===== src/rtl/reset_sequencer.sv =====
// Releases N_DOM reset domains one at a time in index order, waiting for each
// domain's acknowledge before moving on; a missing acknowledge parks it in FAULT.
module reset_sequencer #(
  parameter int N_DOM   = 4,
  parameter int DELAY   = 8,
  parameter int ACK_TMO = 255
) (
  input  logic             clk,
  input  logic             rstn,
  input  logic             soft_rst_req,
  input  logic [N_DOM-1:0] dom_ack,
  output logic [N_DOM-1:0] dom_rstn,
  output logic             all_up,
  output logic             busy,
  output logic             fault,
  output logic [2:0]       fault_dom
);

  localparam logic [7:0] HOLD_LAST = 8'(DELAY - 1);
  localparam logic [7:0] TMO_LAST  = 8'(ACK_TMO - 1);
  localparam logic [2:0] IDX_LAST  = 3'(N_DOM - 1);

  typedef enum logic [1:0] {HOLD, WAIT_ACK, DONE, FAULT} state_e;

  state_e             state_q, state_d;
  logic [7:0]         cnt_q, cnt_d;
  logic [2:0]         idx_q, idx_d;
  logic [N_DOM-1:0]   dom_rstn_q, dom_rstn_d;
  logic               all_up_q, all_up_d;
  logic               busy_q, busy_d;
  logic               fault_q, fault_d;
  logic [2:0]         fault_dom_q, fault_dom_d;
  logic [N_DOM-1:0]   idx_mask;
  logic               ack_sel;

  // One-hot view of the current domain; acks from every other domain are masked off.
  always_comb begin
    idx_mask = '0;
    for (int i = 0; i < N_DOM; i++) begin
      idx_mask[i] = (idx_q == 3'(i));
    end
    ack_sel = |(dom_ack & idx_mask);
  end

  always_comb begin
    state_d     = state_q;
    cnt_d       = cnt_q;
    idx_d       = idx_q;
    dom_rstn_d  = dom_rstn_q;
    all_up_d    = all_up_q;
    busy_d      = busy_q;
    fault_d     = fault_q;
    fault_dom_d = fault_dom_q;

    if (soft_rst_req) begin
      state_d     = HOLD;
      cnt_d       = '0;
      idx_d       = '0;
      dom_rstn_d  = '0;
      all_up_d    = 1'b0;
      busy_d      = 1'b1;
      fault_d     = 1'b0;
      fault_dom_d = '0;
    end else begin
      unique case (state_q)
        HOLD: begin
          if (cnt_q == HOLD_LAST) begin
            dom_rstn_d = dom_rstn_q | idx_mask;
            cnt_d      = '0;
            state_d    = WAIT_ACK;
          end else begin
            cnt_d = cnt_q + 8'd1;
          end
        end
        WAIT_ACK: begin
          // Acknowledge is tested before the timeout so a same-edge ack wins.
          if (ack_sel) begin
            cnt_d = '0;
            if (idx_q == IDX_LAST) begin
              state_d  = DONE;
              all_up_d = 1'b1;
              busy_d   = 1'b0;
            end else begin
              idx_d   = idx_q + 3'd1;
              state_d = HOLD;
            end
          end else if (cnt_q == TMO_LAST) begin
            cnt_d       = '0;
            state_d     = FAULT;
            dom_rstn_d  = dom_rstn_q & ~idx_mask;
            fault_d     = 1'b1;
            fault_dom_d = idx_q;
            busy_d      = 1'b0;
          end else begin
            cnt_d = cnt_q + 8'd1;
          end
        end
        DONE:    ;
        FAULT:   ;
        default: ;
      endcase
    end
  end

  always_ff @(posedge clk or negedge rstn) begin
    if (!rstn) begin
      state_q     <= HOLD;
      cnt_q       <= '0;
      idx_q       <= '0;
      dom_rstn_q  <= '0;
      all_up_q    <= 1'b0;
      busy_q      <= 1'b1;
      fault_q     <= 1'b0;
      fault_dom_q <= '0;
    end else begin
      state_q     <= state_d;
      cnt_q       <= cnt_d;
      idx_q       <= idx_d;
      dom_rstn_q  <= dom_rstn_d;
      all_up_q    <= all_up_d;
      busy_q      <= busy_d;
      fault_q     <= fault_d;
      fault_dom_q <= fault_dom_d;
    end
  end

  assign dom_rstn  = dom_rstn_q;
  assign all_up    = all_up_q;
  assign busy      = busy_q;
  assign fault     = fault_q;
  assign fault_dom = fault_dom_q;

endmodule


===== config.mk =====
export PLATFORM = asap7
export DESIGN_NAME = reset_sequencer
export DESIGN_NICKNAME = d
export VERILOG_FILES = /design/src/rtl/reset_sequencer.sv
export SDC_FILE = /design/constraint.sdc
export NUM_CORES = 1
export LEC_CHECK = 0
export BUFFER_PORTS_ARGS = -buffer_cell BUFx2_ASAP7_75t_R
export CORE_MARGIN = 1
export CORE_UTILIZATION = 38
export CORNER = TC
export DETAILED_ROUTE_END_ITERATION = 7
export PLACE_DENSITY = 0.6
export SYNTH_ARGS = -nofsm -noshare
export SYNTH_HDL_FRONTEND = slang
export SYNTH_SLANG_ARGS = --single-unit
export TNS_END_PERCENT = 50

===== constraint.sdc =====
# times in ps, capacitances in fF
create_clock -name clk -period 355 [get_ports clk]
set_input_delay 106.5 -clock clk [delete_from_list [all_inputs] [get_ports clk]]
set_output_delay 106.5 -clock clk [all_outputs]
set_load 10 [all_outputs]

===== asap7_excerpts/config.mk =====
# From asap7/config.mk (excerpt)
# The design's config.mk overrides what is set with ?=.
export DONT_USE_CELLS          = *x1p*_ASAP7* *xp*_ASAP7*
export DONT_USE_CELLS          += SDF* ICG*
export IO_PLACER_H             ?= M4
export IO_PLACER_V             ?= M5
export PLACE_DENSITY ?= 0.60
export MIN_ROUTING_LAYER       ?= M2
export MIN_CLK_ROUTING_LAYER   ?= M4
export MAX_ROUTING_LAYER       ?= M7

===== asap7_excerpts/tech.lef =====
# From asap7/lef/asap7_tech_1x_201209.lef (excerpt)
LAYER M1
  TYPE ROUTING ;
  DIRECTION VERTICAL ;
  PITCH 0.036 ;
  WIDTH 0.018 ;
END M1
LAYER M2
  TYPE ROUTING ;
  DIRECTION HORIZONTAL ;
  WIDTH 0.018 ;
  PITCH 0.045 0.036 ;
END M2
LAYER M3
  TYPE ROUTING ;
  DIRECTION VERTICAL ;
  PITCH 0.036 ;
  WIDTH 0.018 ;
END M3
LAYER M4
  TYPE ROUTING ;
  DIRECTION HORIZONTAL ;
  PITCH 0.048 ;
  WIDTH 0.024 ;
END M4
LAYER M5
  TYPE ROUTING ;
  DIRECTION VERTICAL ;
  PITCH 0.048 ;
  WIDTH 0.024 ;
END M5
LAYER M6
  TYPE ROUTING ;
  DIRECTION HORIZONTAL ;
  PITCH 0.064 ;
  WIDTH 0.032 ;
END M6
LAYER M7
  TYPE ROUTING ;
  DIRECTION VERTICAL ;
  PITCH 0.064 ;
  WIDTH 0.032 ;
  TYPE ROUTING ;
  DIRECTION VERTICAL ;
END M7
# From asap7/lef/asap7sc7p5t_28_R_1x_220121a.lef (excerpt)
SITE asap7sc7p5t
  CLASS CORE ;
  SIZE 0.054 BY 0.270 ;
END asap7sc7p5t

===== asap7_excerpts/setRC.tcl =====
# From asap7/setRC.tcl (excerpt)
# Resistance in kohm and capacitance in fF, per um of wire. Final timing uses extracted values instead.
set_layer_rc -layer M2 -resistance 4.62311E-02 -capacitance 1.84542E-01
set_layer_rc -layer M3 -resistance 3.63251E-02 -capacitance 1.53955E-01
set_layer_rc -layer M4 -resistance 2.03083E-02 -capacitance 1.89434E-01
set_layer_rc -layer M5 -resistance 1.93005E-02 -capacitance 1.71593E-01
set_layer_rc -layer M6 -resistance 1.18619E-02 -capacitance 1.76146E-01
set_layer_rc -layer M7 -resistance 1.25311E-02 -capacitance 1.47030E-01
set_wire_rc -signal -resistance 3.23151E-02 -capacitance 1.73323E-01
set_wire_rc -clock -resistance 5.13971E-02 -capacitance 1.44549E-01

===== asap7_excerpts/cells.lib =====
/* Excerpt of the cell library that the flow read, with its values unchanged. Cells: for some kinds
   of gate, the type with the most instances after synthesis (run 1). It also covers part of the
   worst setup path after synthesis (run 1). Delay tables are given for some arcs of that path.
   Further tables are examples, with their first few index points only. Units and nominal
   conditions, the same in each file, are given once. Everything else is left out. */
/* asap7/lib/NLDM/asap7sc7p5t_AO_RVT_TT_nldm_211120.lib.gz */
library (asap7sc7p5t_AO_RVT_TT_nldm_211120) {
  delay_model : table_lookup;
  capacitive_load_unit (1,ff);
  leakage_power_unit : "1pW";
  time_unit : "1ps";
  voltage_unit : "1V";
  input_threshold_pct_fall : 50;
  input_threshold_pct_rise : 50;
  nom_temperature : 25;
  nom_voltage : 0.7;
  output_threshold_pct_fall : 50;
  output_threshold_pct_rise : 50;
  slew_lower_threshold_pct_fall : 10;
  slew_lower_threshold_pct_rise : 10;
  slew_upper_threshold_pct_fall : 90;
  slew_upper_threshold_pct_rise : 90;
  operating_conditions (PVT_0P7V_25C) {
    process : 1;
    temperature : 25;
    voltage : 0.7;
  }
  lu_table_template (delay_template_7x7_x1) {
    variable_1 : input_net_transition;
    variable_2 : total_output_net_capacitance;
  }
  cell (AOI211x1_ASAP7_75t_R) {
    area : 0.17496;
    pin (Y) {
      direction : output;
      function : "(!A1 * !B * !C) + (!A2 * !B * !C)";
      timing () {
        related_pin : "A2";
        timing_sense : negative_unate;
        timing_type : combinational;
        cell_rise (delay_template_7x7_x1) {
          index_1 ("5, 10, 20, 40, 80, 160, 320");
          index_2 ("0.72, 1.44, 2.88, 5.76, 11.52, 23.04, 46.08");
          values ( \
            "13.2677, 17.5297, 25.923, 42.5993, 75.8704, 142.375, 275.38", \
            "14.4455, 18.7541, 27.1934, 43.895, 77.1908, 143.707, 276.725", \
            "16.4811, 20.8567, 29.3555, 46.1201, 79.4515, 145.955, 278.967", \
            "19.1619, 24.1677, 33.2664, 50.1145, 83.4904, 150.033, 282.976", \
            "22.8174, 28.764, 39.1324, 57.5489, 91.172, 157.531, 290.833", \
            "27.2067, 34.8141, 47.5876, 68.7963, 106.012, 173.239, 306.543", \
            "31.5892, 41.7852, 58.3029, 84.727, 128.055, 203.38, 338.349" \
          );
        }
      }
    }
    pin (A1) {
      direction : input;
      capacitance : 0.821352;
      rise_capacitance : 0.813361;
      fall_capacitance : 0.821352;
    }
    pin (A2) {
      direction : input;
      capacitance : 0.905058;
      rise_capacitance : 0.889274;
      fall_capacitance : 0.905058;
    }
    pin (B) {
      direction : input;
      capacitance : 0.880672;
      rise_capacitance : 0.866963;
      fall_capacitance : 0.880672;
    }
    pin (C) {
      direction : input;
      capacitance : 0.96419;
      rise_capacitance : 0.96419;
      fall_capacitance : 0.96351;
    }
  }
}
/* asap7/lib/NLDM/asap7sc7p5t_INVBUF_RVT_TT_nldm_220122.lib.gz */
library (asap7sc7p5t_INVBUF_RVT_TT_nldm_211120) {
  cell (INVx1_ASAP7_75t_R) {
    area : 0.04374;
    leakage_power () {
      value : 51.1588;
    }
    pin (Y) {
      direction : output;
      function : "!A";
    }
    pin (A) {
      direction : input;
      capacitance : 0.619928;
      rise_capacitance : 0.619928;
      fall_capacitance : 0.619647;
    }
  }
}
/* asap7/lib/NLDM/asap7sc7p5t_SEQ_RVT_TT_nldm_220123.lib */
library (asap7sc7p5t_SEQ_RVT_TT_nldm_220123) {
  power_lut_template (passive_power_template_7x1) {
    variable_1 : input_transition_time;
  }
  cell (DFFASRHQNx1_ASAP7_75t_R) {
    area : 0.37908;
    leakage_power () {
      value : 288.555;
    }
    pin (QN) {
      direction : output;
      function : "IQN";
    }
    pin (CLK) {
      direction : input;
      capacitance : 0.462899;
      rise_capacitance : 0.462899;
      fall_capacitance : 0.461096;
      internal_power () {
        when : "(!D * !RESETN * !SETN * !QN)";
        rise_power (passive_power_template_7x1) {
          index_1 ("5, 10");
          values ( \
            "0.267014, 0.264108" \
          );
        }
      }
    }
    pin (D) {
      direction : input;
      capacitance : 0.561679;
      rise_capacitance : 0.561679;
      fall_capacitance : 0.558755;
    }
    pin (RESETN) {
      direction : input;
      capacitance : 0.73979;
      rise_capacitance : 0.73979;
      fall_capacitance : 0.737324;
    }
    pin (SETN) {
      direction : input;
      capacitance : 1.07945;
      rise_capacitance : 1.07724;
      fall_capacitance : 1.07945;
    }
    ff (IQN,IQNN) {
      clear : "!SETN";
      clocked_on : "CLK";
      next_state : "!D";
      preset : "!RESETN";
    }
  }
}
/* asap7/lib/NLDM/asap7sc7p5t_SIMPLE_RVT_TT_nldm_211120.lib.gz */
library (asap7sc7p5t_SIMPLE_RVT_TT_nldm_211120) {
  lu_table_template (delay_template_7x7_x1) {
    variable_1 : input_net_transition;
    variable_2 : total_output_net_capacitance;
  }
  power_lut_template (power_template_7x7_x1) {
    variable_1 : input_transition_time;
    variable_2 : total_output_net_capacitance;
  }
  cell (AND2x4_ASAP7_75t_R) {
    area : 0.1458;
    pin (Y) {
      direction : output;
      function : "(A * B)";
      timing () {
        related_pin : "B";
        timing_sense : positive_unate;
        timing_type : combinational;
        cell_fall (delay_template_7x7_x1) {
          index_1 ("5, 10, 20, 40, 80, 160, 320");
          index_2 ("2.88, 5.76, 11.52, 23.04, 46.08, 92.16, 184.32");
          values ( \
            "18.3162, 21.3482, 26.6195, 36.3017, 55.1706, 92.8013, 167.824", \
            "19.9531, 23.0185, 28.2811, 37.9827, 56.8738, 94.4759, 169.524", \
            "23.5853, 26.6441, 31.7598, 41.4438, 60.4536, 98.0235, 173.079", \
            "29.9107, 33.0329, 38.357, 48.0821, 66.9339, 104.49, 179.53", \
            "38.7101, 42.114, 47.6299, 57.5061, 76.3985, 113.999, 188.973", \
            "51.1006, 54.7865, 60.7765, 70.838, 89.8479, 127.557, 202.445", \
            "68.4431, 72.7594, 79.2852, 89.8106, 108.917, 146.392, 221.453" \
          );
        }
      }
    }
    pin (A) {
      direction : input;
      capacitance : 1.02282;
      rise_capacitance : 1.02282;
      fall_capacitance : 1.00014;
    }
    pin (B) {
      direction : input;
      capacitance : 0.986417;
      rise_capacitance : 0.98545;
      fall_capacitance : 0.986417;
    }
  }
  cell (AND3x1_ASAP7_75t_R) {
    area : 0.08748;
    leakage_power () {
      value : 100.76;
    }
    pin (Y) {
      direction : output;
      function : "(A * B * C)";
      internal_power () {
        related_pin : "C";
        rise_power (power_template_7x7_x1) {
          index_1 ("5, 10");
          index_2 ("0.72, 1.44");
          values ( \
            "0.0961498, 0.100344", \
            "0.092988, 0.09699" \
          );
        }
      }
    }
    pin (A) {
      direction : input;
      capacitance : 0.589755;
      rise_capacitance : 0.589102;
      fall_capacitance : 0.589755;
    }
    pin (B) {
      direction : input;
      capacitance : 0.553015;
      rise_capacitance : 0.553015;
      fall_capacitance : 0.541101;
    }
    pin (C) {
      direction : input;
      capacitance : 0.55229;
      rise_capacitance : 0.55229;
      fall_capacitance : 0.539277;
    }
  }
  cell (NOR2x1_ASAP7_75t_R) {
    area : 0.08748;
    leakage_power () {
      value : 82.0628;
    }
    pin (Y) {
      direction : output;
      function : "(!A * !B)";
    }
    pin (A) {
      direction : input;
      capacitance : 1.00136;
      rise_capacitance : 0.963743;
      fall_capacitance : 1.00136;
    }
    pin (B) {
      direction : input;
      capacitance : 1.01718;
      rise_capacitance : 1.01718;
      fall_capacitance : 1.01471;
    }
  }
  cell (OR3x1_ASAP7_75t_R) {
    area : 0.08748;
    leakage_power () {
      value : 98.7865;
    }
    pin (Y) {
      direction : output;
      function : "(A) + (B) + (C)";
    }
    pin (A) {
      direction : input;
      capacitance : 0.591509;
      rise_capacitance : 0.591509;
      fall_capacitance : 0.589412;
    }
    pin (B) {
      direction : input;
      capacitance : 0.553062;
      rise_capacitance : 0.541743;
      fall_capacitance : 0.553062;
    }
    pin (C) {
      direction : input;
      capacitance : 0.553348;
      rise_capacitance : 0.540973;
      fall_capacitance : 0.553348;
    }
  }
}

# Use of the excerpt's cells after synthesis (run 1)
# synth_cells_by_type
cell	n	area_um2
DFFASRHQNx1	23	8.719
INVx1	20	0.875
AND3x1	11	0.962
OR3x1	9	0.787
NOR2x1	6	0.525
AOI211x1	3	0.525
AND2x4	1	0.146
other types (26)	62	6.853
total	135	19.391

# Slew, load and delay along the worst setup path after synthesis (run 1)
# No wires, ideal clock.
# synth_launch
path_kind	input to register
input_arrival_ps	106.5
# synth_arcs
cell	arc	edge_in_out	input_transition_ps	output_load_fF	cell_delay_ps	out_arrival_ps
AND2x4	B -> Y	fall -> fall	0.0	0.57	14.3	120.8
AO21x2	B -> Y	fall -> fall	6.0	3.06	29.5	150.3
AO22x2	A2 -> Y	fall -> fall	16.8	1.20	28.4	178.7
BUFx6f	A -> Y	fall -> fall	10.9	5.33	19.9	198.6
OR3x1	A -> Y	fall -> fall	10.8	3.68	39.4	237.9
AOI211x1	A2 -> Y	fall -> rise	31.2	0.56	16.9	254.9
# synth_capture
arrival_ps	254.9
required_ps	327.4
path_slack_ps	72.5

==> impl_metrics.json, run 1 <==
{
  "clk_path_buf_depth": 2,
  "path_class": "register to register",
  "place_hpwl_um": 265,
  "r2r_start": "idx_q[0]",
  "critPathCaptureType": "register",
  "intPower_uw": 69.1,
  "reg2reg_depth": 5,
  "synth.top_cells.by_count": "DFFASRHQNx1 (23), INVx1 (20), AND3x1 (11)",
  "pin_count": 17,
  "grt_use_total": 0.0548,
  "synth_cells": 135,
  "grt_pass1_wl_um": 606,
  "dieArea_um2": 83.6,
  "r2r_end": "cnt_q[6]",
  "dr_wl_m3_um": 178,
  "drt-m2-wl_um": 144,
  "netlist_area_um2": 19.4,
  "vias_per_cell": 6.27,
  "leakage_nw": 15.2,
  "fin_ws_ps": 59.3,
  "yosys_warnings": 1,
  "rows": 26,
  "final_core_util": 0.459,
  "gp_routability_congestion": 0.543,
  "critPathArrivalTime_ps": 328,
  "nets": 179,
  "route.top_layer_used": "M5",
  "drtAntennaViolNets": 0,
  "fp.coreArea_um2": 49.7,
  "syn_avg_cell_area_um2": 0.144,
  "min_path_cells": 1,
  "area_growth_syn_to_layout_pct": 17.7,
  "ys_top_cells_by_area": "DFFASRHQNx1 (45%), AND3x1 (5.0%), INVx1 (4.5%)",
  "ys_seq_area_frac": 0.450,
  "cts_tree": "built",
  "power_switching_uw": 34.2,
  "start_util": 0.390,
  "grt_max_degree": 24,
  "pwr_density_cell_mw_per_mm2": 4530,
  "slew_viol_final": 0,
  "drt_first_pass_iters": 3,
  "p_comb_frac": 0.120,
  "io_buffers": 16,
  "finalCritPeriodShare": 0.833,
  "worst-path-max-fanout": 9,
  "clkPwrFrac": 0.432,
  "seqPwrFrac": 0.447,
  "synth_cell_types": 33,
  "cts.sinks": 23,
  "tightest_slew_ps": 101,
  "num_vias": 1398,
  "clock_latency_ps": 50,
  "n_antenna_cell": 0,
  "synth_most_common_cell": "DFFASRHQNx1",
  "ff2ff_setup_slack_ps": 59,
  "drt_iter0_markers": 35,
  "post-place-ws_ps": 46.8,
  "synth-async-reset-ratio": 1.00,
  "drc": 0,
  "hold_start": "all_up",
  "wire_per_inst_um": 1.61,
  "status": "complete, no violations",
  "setup_violations": 0,
  "path_clk_slew_ps": 42,
  "swShare": 0.331,
  "maxCapViolCount": 0,
  "tns_ps": 0,
  "ir_drop_mv": 1.87,
  "cp.required_ps": 387,
  "cts-buffers-inserted": 3,
  "cts_setup_buffers": 0,
  "grt_pass1_vias": 1338,
  "grt_remaining_overflow": 0,
  "worstSetupStartpointType": "register",
  "ys_ff_latch": 23,
  "min_path_type": "register to register",
  "die_y_um": 9.14,
  "cts_max_level": 1,
  "timing.final.crit_period_ps": 296,
  "grt_setup_unrepaired": "no",
  "dieWidth_um": 9.14,
  "max_freq_mhz": 3380,
  "routed_wl_um": 359,
  "fin_skew_ps": 5.11,
  "worstHoldEndpoint": "all_up",
  "holdBufCountCts": 0,
  "relSlewSlack": 0.684,
  "drive_gt1_frac": 0.240,
  "wl_m4_um": 22,
  "synthFlopType": "DFFASRHQNx1",
  "hold_viol": 0,
  "cts_resized": 0,
  "root_buffer": "BUFx2",
  "yosysTopAreaCellShare": 0.450,
  "post-synth-top-area-cell": "DFFASRHQNx1"
}
critical path: stages (launching register included):
cell and delay [ps]:
DFFASRHQNx1 98, INVx2 31, AO21x2 39, AO22x2 40
OAI21x1 34, AND3x1 33
power groups by stage:
stage / Combinational [mW] / Sequential [mW] / Clock (mW)
2_1_floorplan: 0.0111 / 0.0465 / 0
3_3_place_gp: 0.0123 / 0.0479 / 0
3_5_place_dp: 0.0124 / 0.0480 / 0
4_1_cts: 0.0124 / 0.0462 / 0.0457
5_1_grt: 0.0133 / 0.0464 / 0.0475
6_report: 0.0124 / 0.0462 / 0.0447
kinds of logic (layout without fill, tap and decap cells):
kind of cell	count (synthesis)	in the layout	synth area share
buf+inv	28	42	0.0857
xor+xnor	2	2	0.0165
compound gates	25	25	0.163
flops	23	23	0.450
other cells	1	23	0.00226
simple gates	56	56	0.283
layout make-up:
class / instances / area [µm²]
Tie cell: 23 / 1.01
Fill cell: 272 / 26.8
Timing Repair Buffer: 17 / 1.25
Multi-Input combinational cell: 83 / 8.97
Sequential cell: 23 / 8.72
Tap cell: 52 / 1.52
Clock buffer: 4 / 0.423
Inverter: 21 / 0.933
through the flow:
step / area (µm²) / hold WS [ps] / cells / total power [mW]
detailed placement: 22.4 / 59.1 / 219 / 0.0604
floorplan: 20.4 / 56.4 / 157 / 0.0576
finish: 22.8 / 57.0 / 223 / 0.103
global route: 22.8 / 59.3 / 223 / 0.107
global placement: 22.4 / 58.4 / 219 / 0.0602
CTS: 22.8 / 57.2 / 223 / 0.104
worst max path at each step:
| stage | startpoint | endpoint | depth (start not counted) |
|---|---|---|---|
| finish | idx_q[0] | cnt_q[6] | 5 |
| global route | idx_q[0] | cnt_q[3] | 5 |
| CTS | idx_q[0] | cnt_q[6] | 5 |
| detailed placement | soft_rst_req | cnt_q[7] | 6 |
| global placement | soft_rst_req | cnt_q[7] | 6 |
| floorplan | dom_ack[0] | fault_dom[0] | 6 |
state kept, by name, indices dropped and copies added, names as in the netlist:
name	count
all_up	1
busy	1
cnt_q	8
dom_rstn	4
fault	1
fault_dom	3
idx_q	3
state_q	2
cell usage in the layout (no fill, tap or decap), drive strengths merged, types with 2 or more instances in the layout:
master and n:
AND2 8, AND3 11, AND4 5, AND5 2
AO21 3, AO32 5, AOI21 2, AOI211 3
BUF 21, DFFASRHQN 23, INV 21, NAND2 5
NOR2 6, OA21 3, OAI21 4, OR3 9
OR4 6, OR5 2, TIEHI 23
metal layers:
| layer | up-vias | GRT usage |
|---|---|---|
| M7 | - | 0 |
| M5 | 0 | 0.0195 |
| M1 | 524 | - |
| M2 | 778 | 0.128 |
| M3 | 78 | 0.107 |
| M4 | 18 | 0.0120 |
| M6 | 0 | 0 |
(Power assumes the default switching activity.)
==> run 2, diff against run 1 <==
==> constraint.sdc (replaced) <==
# times in ps, capacitances in fF
create_clock -name clk -period 280 [get_ports clk]
set_input_delay 84 -clock clk [delete_from_list [all_inputs] [get_ports clk]]
set_output_delay 84 -clock clk [all_outputs]
set_load 10 [all_outputs]
==> impl_metrics.json, run 2 (synthesis gave the netlist of run 1 again) <==
{
  "num_vias": 1448,
  "slew_viol_final": 0,
  "swShare": 0.324,
  "final.fill_count": 277,
  "leakage_nw": 17.4,
  "pwr_density_cell_mw_per_mm2": 5520,
  "drt-m2-wl_um": 142,
  "grt_use_total": 0.0520,
  "critPathArrivalTime_ps": 318,
  "grt_pass1_vias": 1283,
  "wl_m4_um": 24,
  "setup_violations": 0,
  "fin_skew_ps": 5.27,
  "cts.sinks": 23,
  "cts-buffers-inserted": 3,
  "worstSetupStartpointType": "register",
  "cts_tree": "built",
  "place_hpwl_um": 267,
  "path_clk_slew_ps": 40,
  "root_buffer": "BUFx2",
  "critPathCaptureType": "register",
  "ir_drop_mv": 1.43,
  "clkPwrFrac": 0.420,
  "relSlewSlack": 0.675,
  "maxCapViolCount": 0,
  "pin_count": 17,
  "hold_viol": 0,
  "finalCritPeriodShare": 0.966,
  "start_util": 0.390,
  "largest_reg_flops": 8,
  "p_comb_frac": 0.140,
  "grt_max_degree": 24,
  "seqPwrFrac": 0.439,
  "clock_latency_ps": 49,
  "grt_remaining_overflow": 0,
  "dieArea_um2": 83.6,
  "nets": 192,
  "status": "complete, no violations",
  "regMostFlops": "cnt_q",
  "power_switching_uw": 42.8,
  "drc": 0,
  "cts_resized": 0,
  "max_freq_mhz": 3700,
  "die_y_um": 9.14,
  "grt_setup_unrepaired": "no",
  "io_buffers": 16,
  "vias_per_cell": 6.14,
  "worst-path-max-fanout": 5,
  "cts_max_level": 1,
  "intPower_uw": 89.4,
  "drive_gt1_frac": 0.293,
  "gp_routability_congestion": 0.533,
  "wire_per_inst_um": 1.47,
  "drt_iter0_markers": 25,
  "tns_ps": 0,
  "path_class": "register to register",
  "dieWidth_um": 9.14,
  "area_growth_syn_to_layout_pct": 23.5,
  "cp.required_ps": 328,
  "stdcell_count": 236,
  "tightest_slew_ps": 104,
  "fp.coreArea_um2": 49.7,
  "reg2reg_depth": 5,
  "dp.cells": 231,
  "rows": 26,
  "timing.final.crit_period_ps": 270,
  "clk_path_buf_depth": 2,
  "routed_wl_um": 347,
  "n_antenna_cell": 0,
  "drtAntennaViolNets": 0,
  "final_cell_mix": "DFFASRHQNx1 (23), TIEHIx1 (23), INVx1 (20), BUFx2 (19), BUFx3 (14)",
  "min_path_type": "input pin to async pin",
  "dr_wl_m3_um": 168,
  "grt_pass1_wl_um": 578,
  "drt_first_pass_iters": 2
}
-- run 2: layer usage --
layer	track usage	vias to the layer above	share of wire
M3	0.0968	79	0.48
M1	-	550	-
M6	0	0	0
M4	0.0125	16	0.069
M5	0.0180	0	0.035
M2	0.127	803	0.41
M7	0	-	0
-- run 2: layout make-up --
class	count	area, µm²	share of cell area
tap	52	1.52	0.0633
timing repair buffer	30	2.39	0.0998
multi-input combinational	83	8.97	0.374
clock buffer	4	0.423	0.0177
tie	23	1.01	0.0420
sequential	23	8.72	0.364
inverter	21	0.933	0.0390
-- run 2: power by group through the flow --
stage | sequential, mW | clock, mW | combinational, mW
after floorplan | 0.0590 | 0 | 0.0140
after global routing | 0.0582 | 0.0596 | 0.0196
final | 0.0581 | 0.0556 | 0.0185
after detailed placement | 0.0604 | 0 | 0.0177
after CTS | 0.0582 | 0.0571 | 0.0177
after global placement | 0.0604 | 0 | 0.0176
-- run 2: worst paths after layout --
check / start / to / slack (ps)
worst max-delay path: cnt_q[3] / dom_rstn[0] / 10
min in group clk: fault / fault / 57
worst min-delay path: rstn / all_up / 42
worst min register to register: fault / fault / 57
worst max register to register: cnt_q[3] / dom_rstn[0] / 10
max in group asynchronous: rstn / busy / 183
-- run 2: worst max-delay path, stage by stage, from the launching register on --
cell and delay, ps:
DFFASRHQNx1 82, AND4x1 39, AND5x2 46, NOR2x1 21, OR5x1 49, AO32x1 32
-- run 2: timing repair --
action,4_1_cts,5_1_grt
setup buffers,0,1
hold buffers,0,0
endpoints found under the setup margin,0,1
-- run 2: through the flow --
stage	utilization	worst slack [ps]	hold WS (ps)	cell area, µm²	total power, mW
5_1_grt	0.482	1.71	41.3	24.0	0.137
6_report	0.482	9.62	41.8	24.0	0.132
3_5_place_dp	0.472	2.99	58.9	23.4	0.0781
2_1_floorplan	-	17.1	56.4	20.4	0.0730
3_3_place_gp	0.472	5.82	58.4	23.4	0.0780
4_1_cts	0.481	8.93	41.6	23.9	0.133
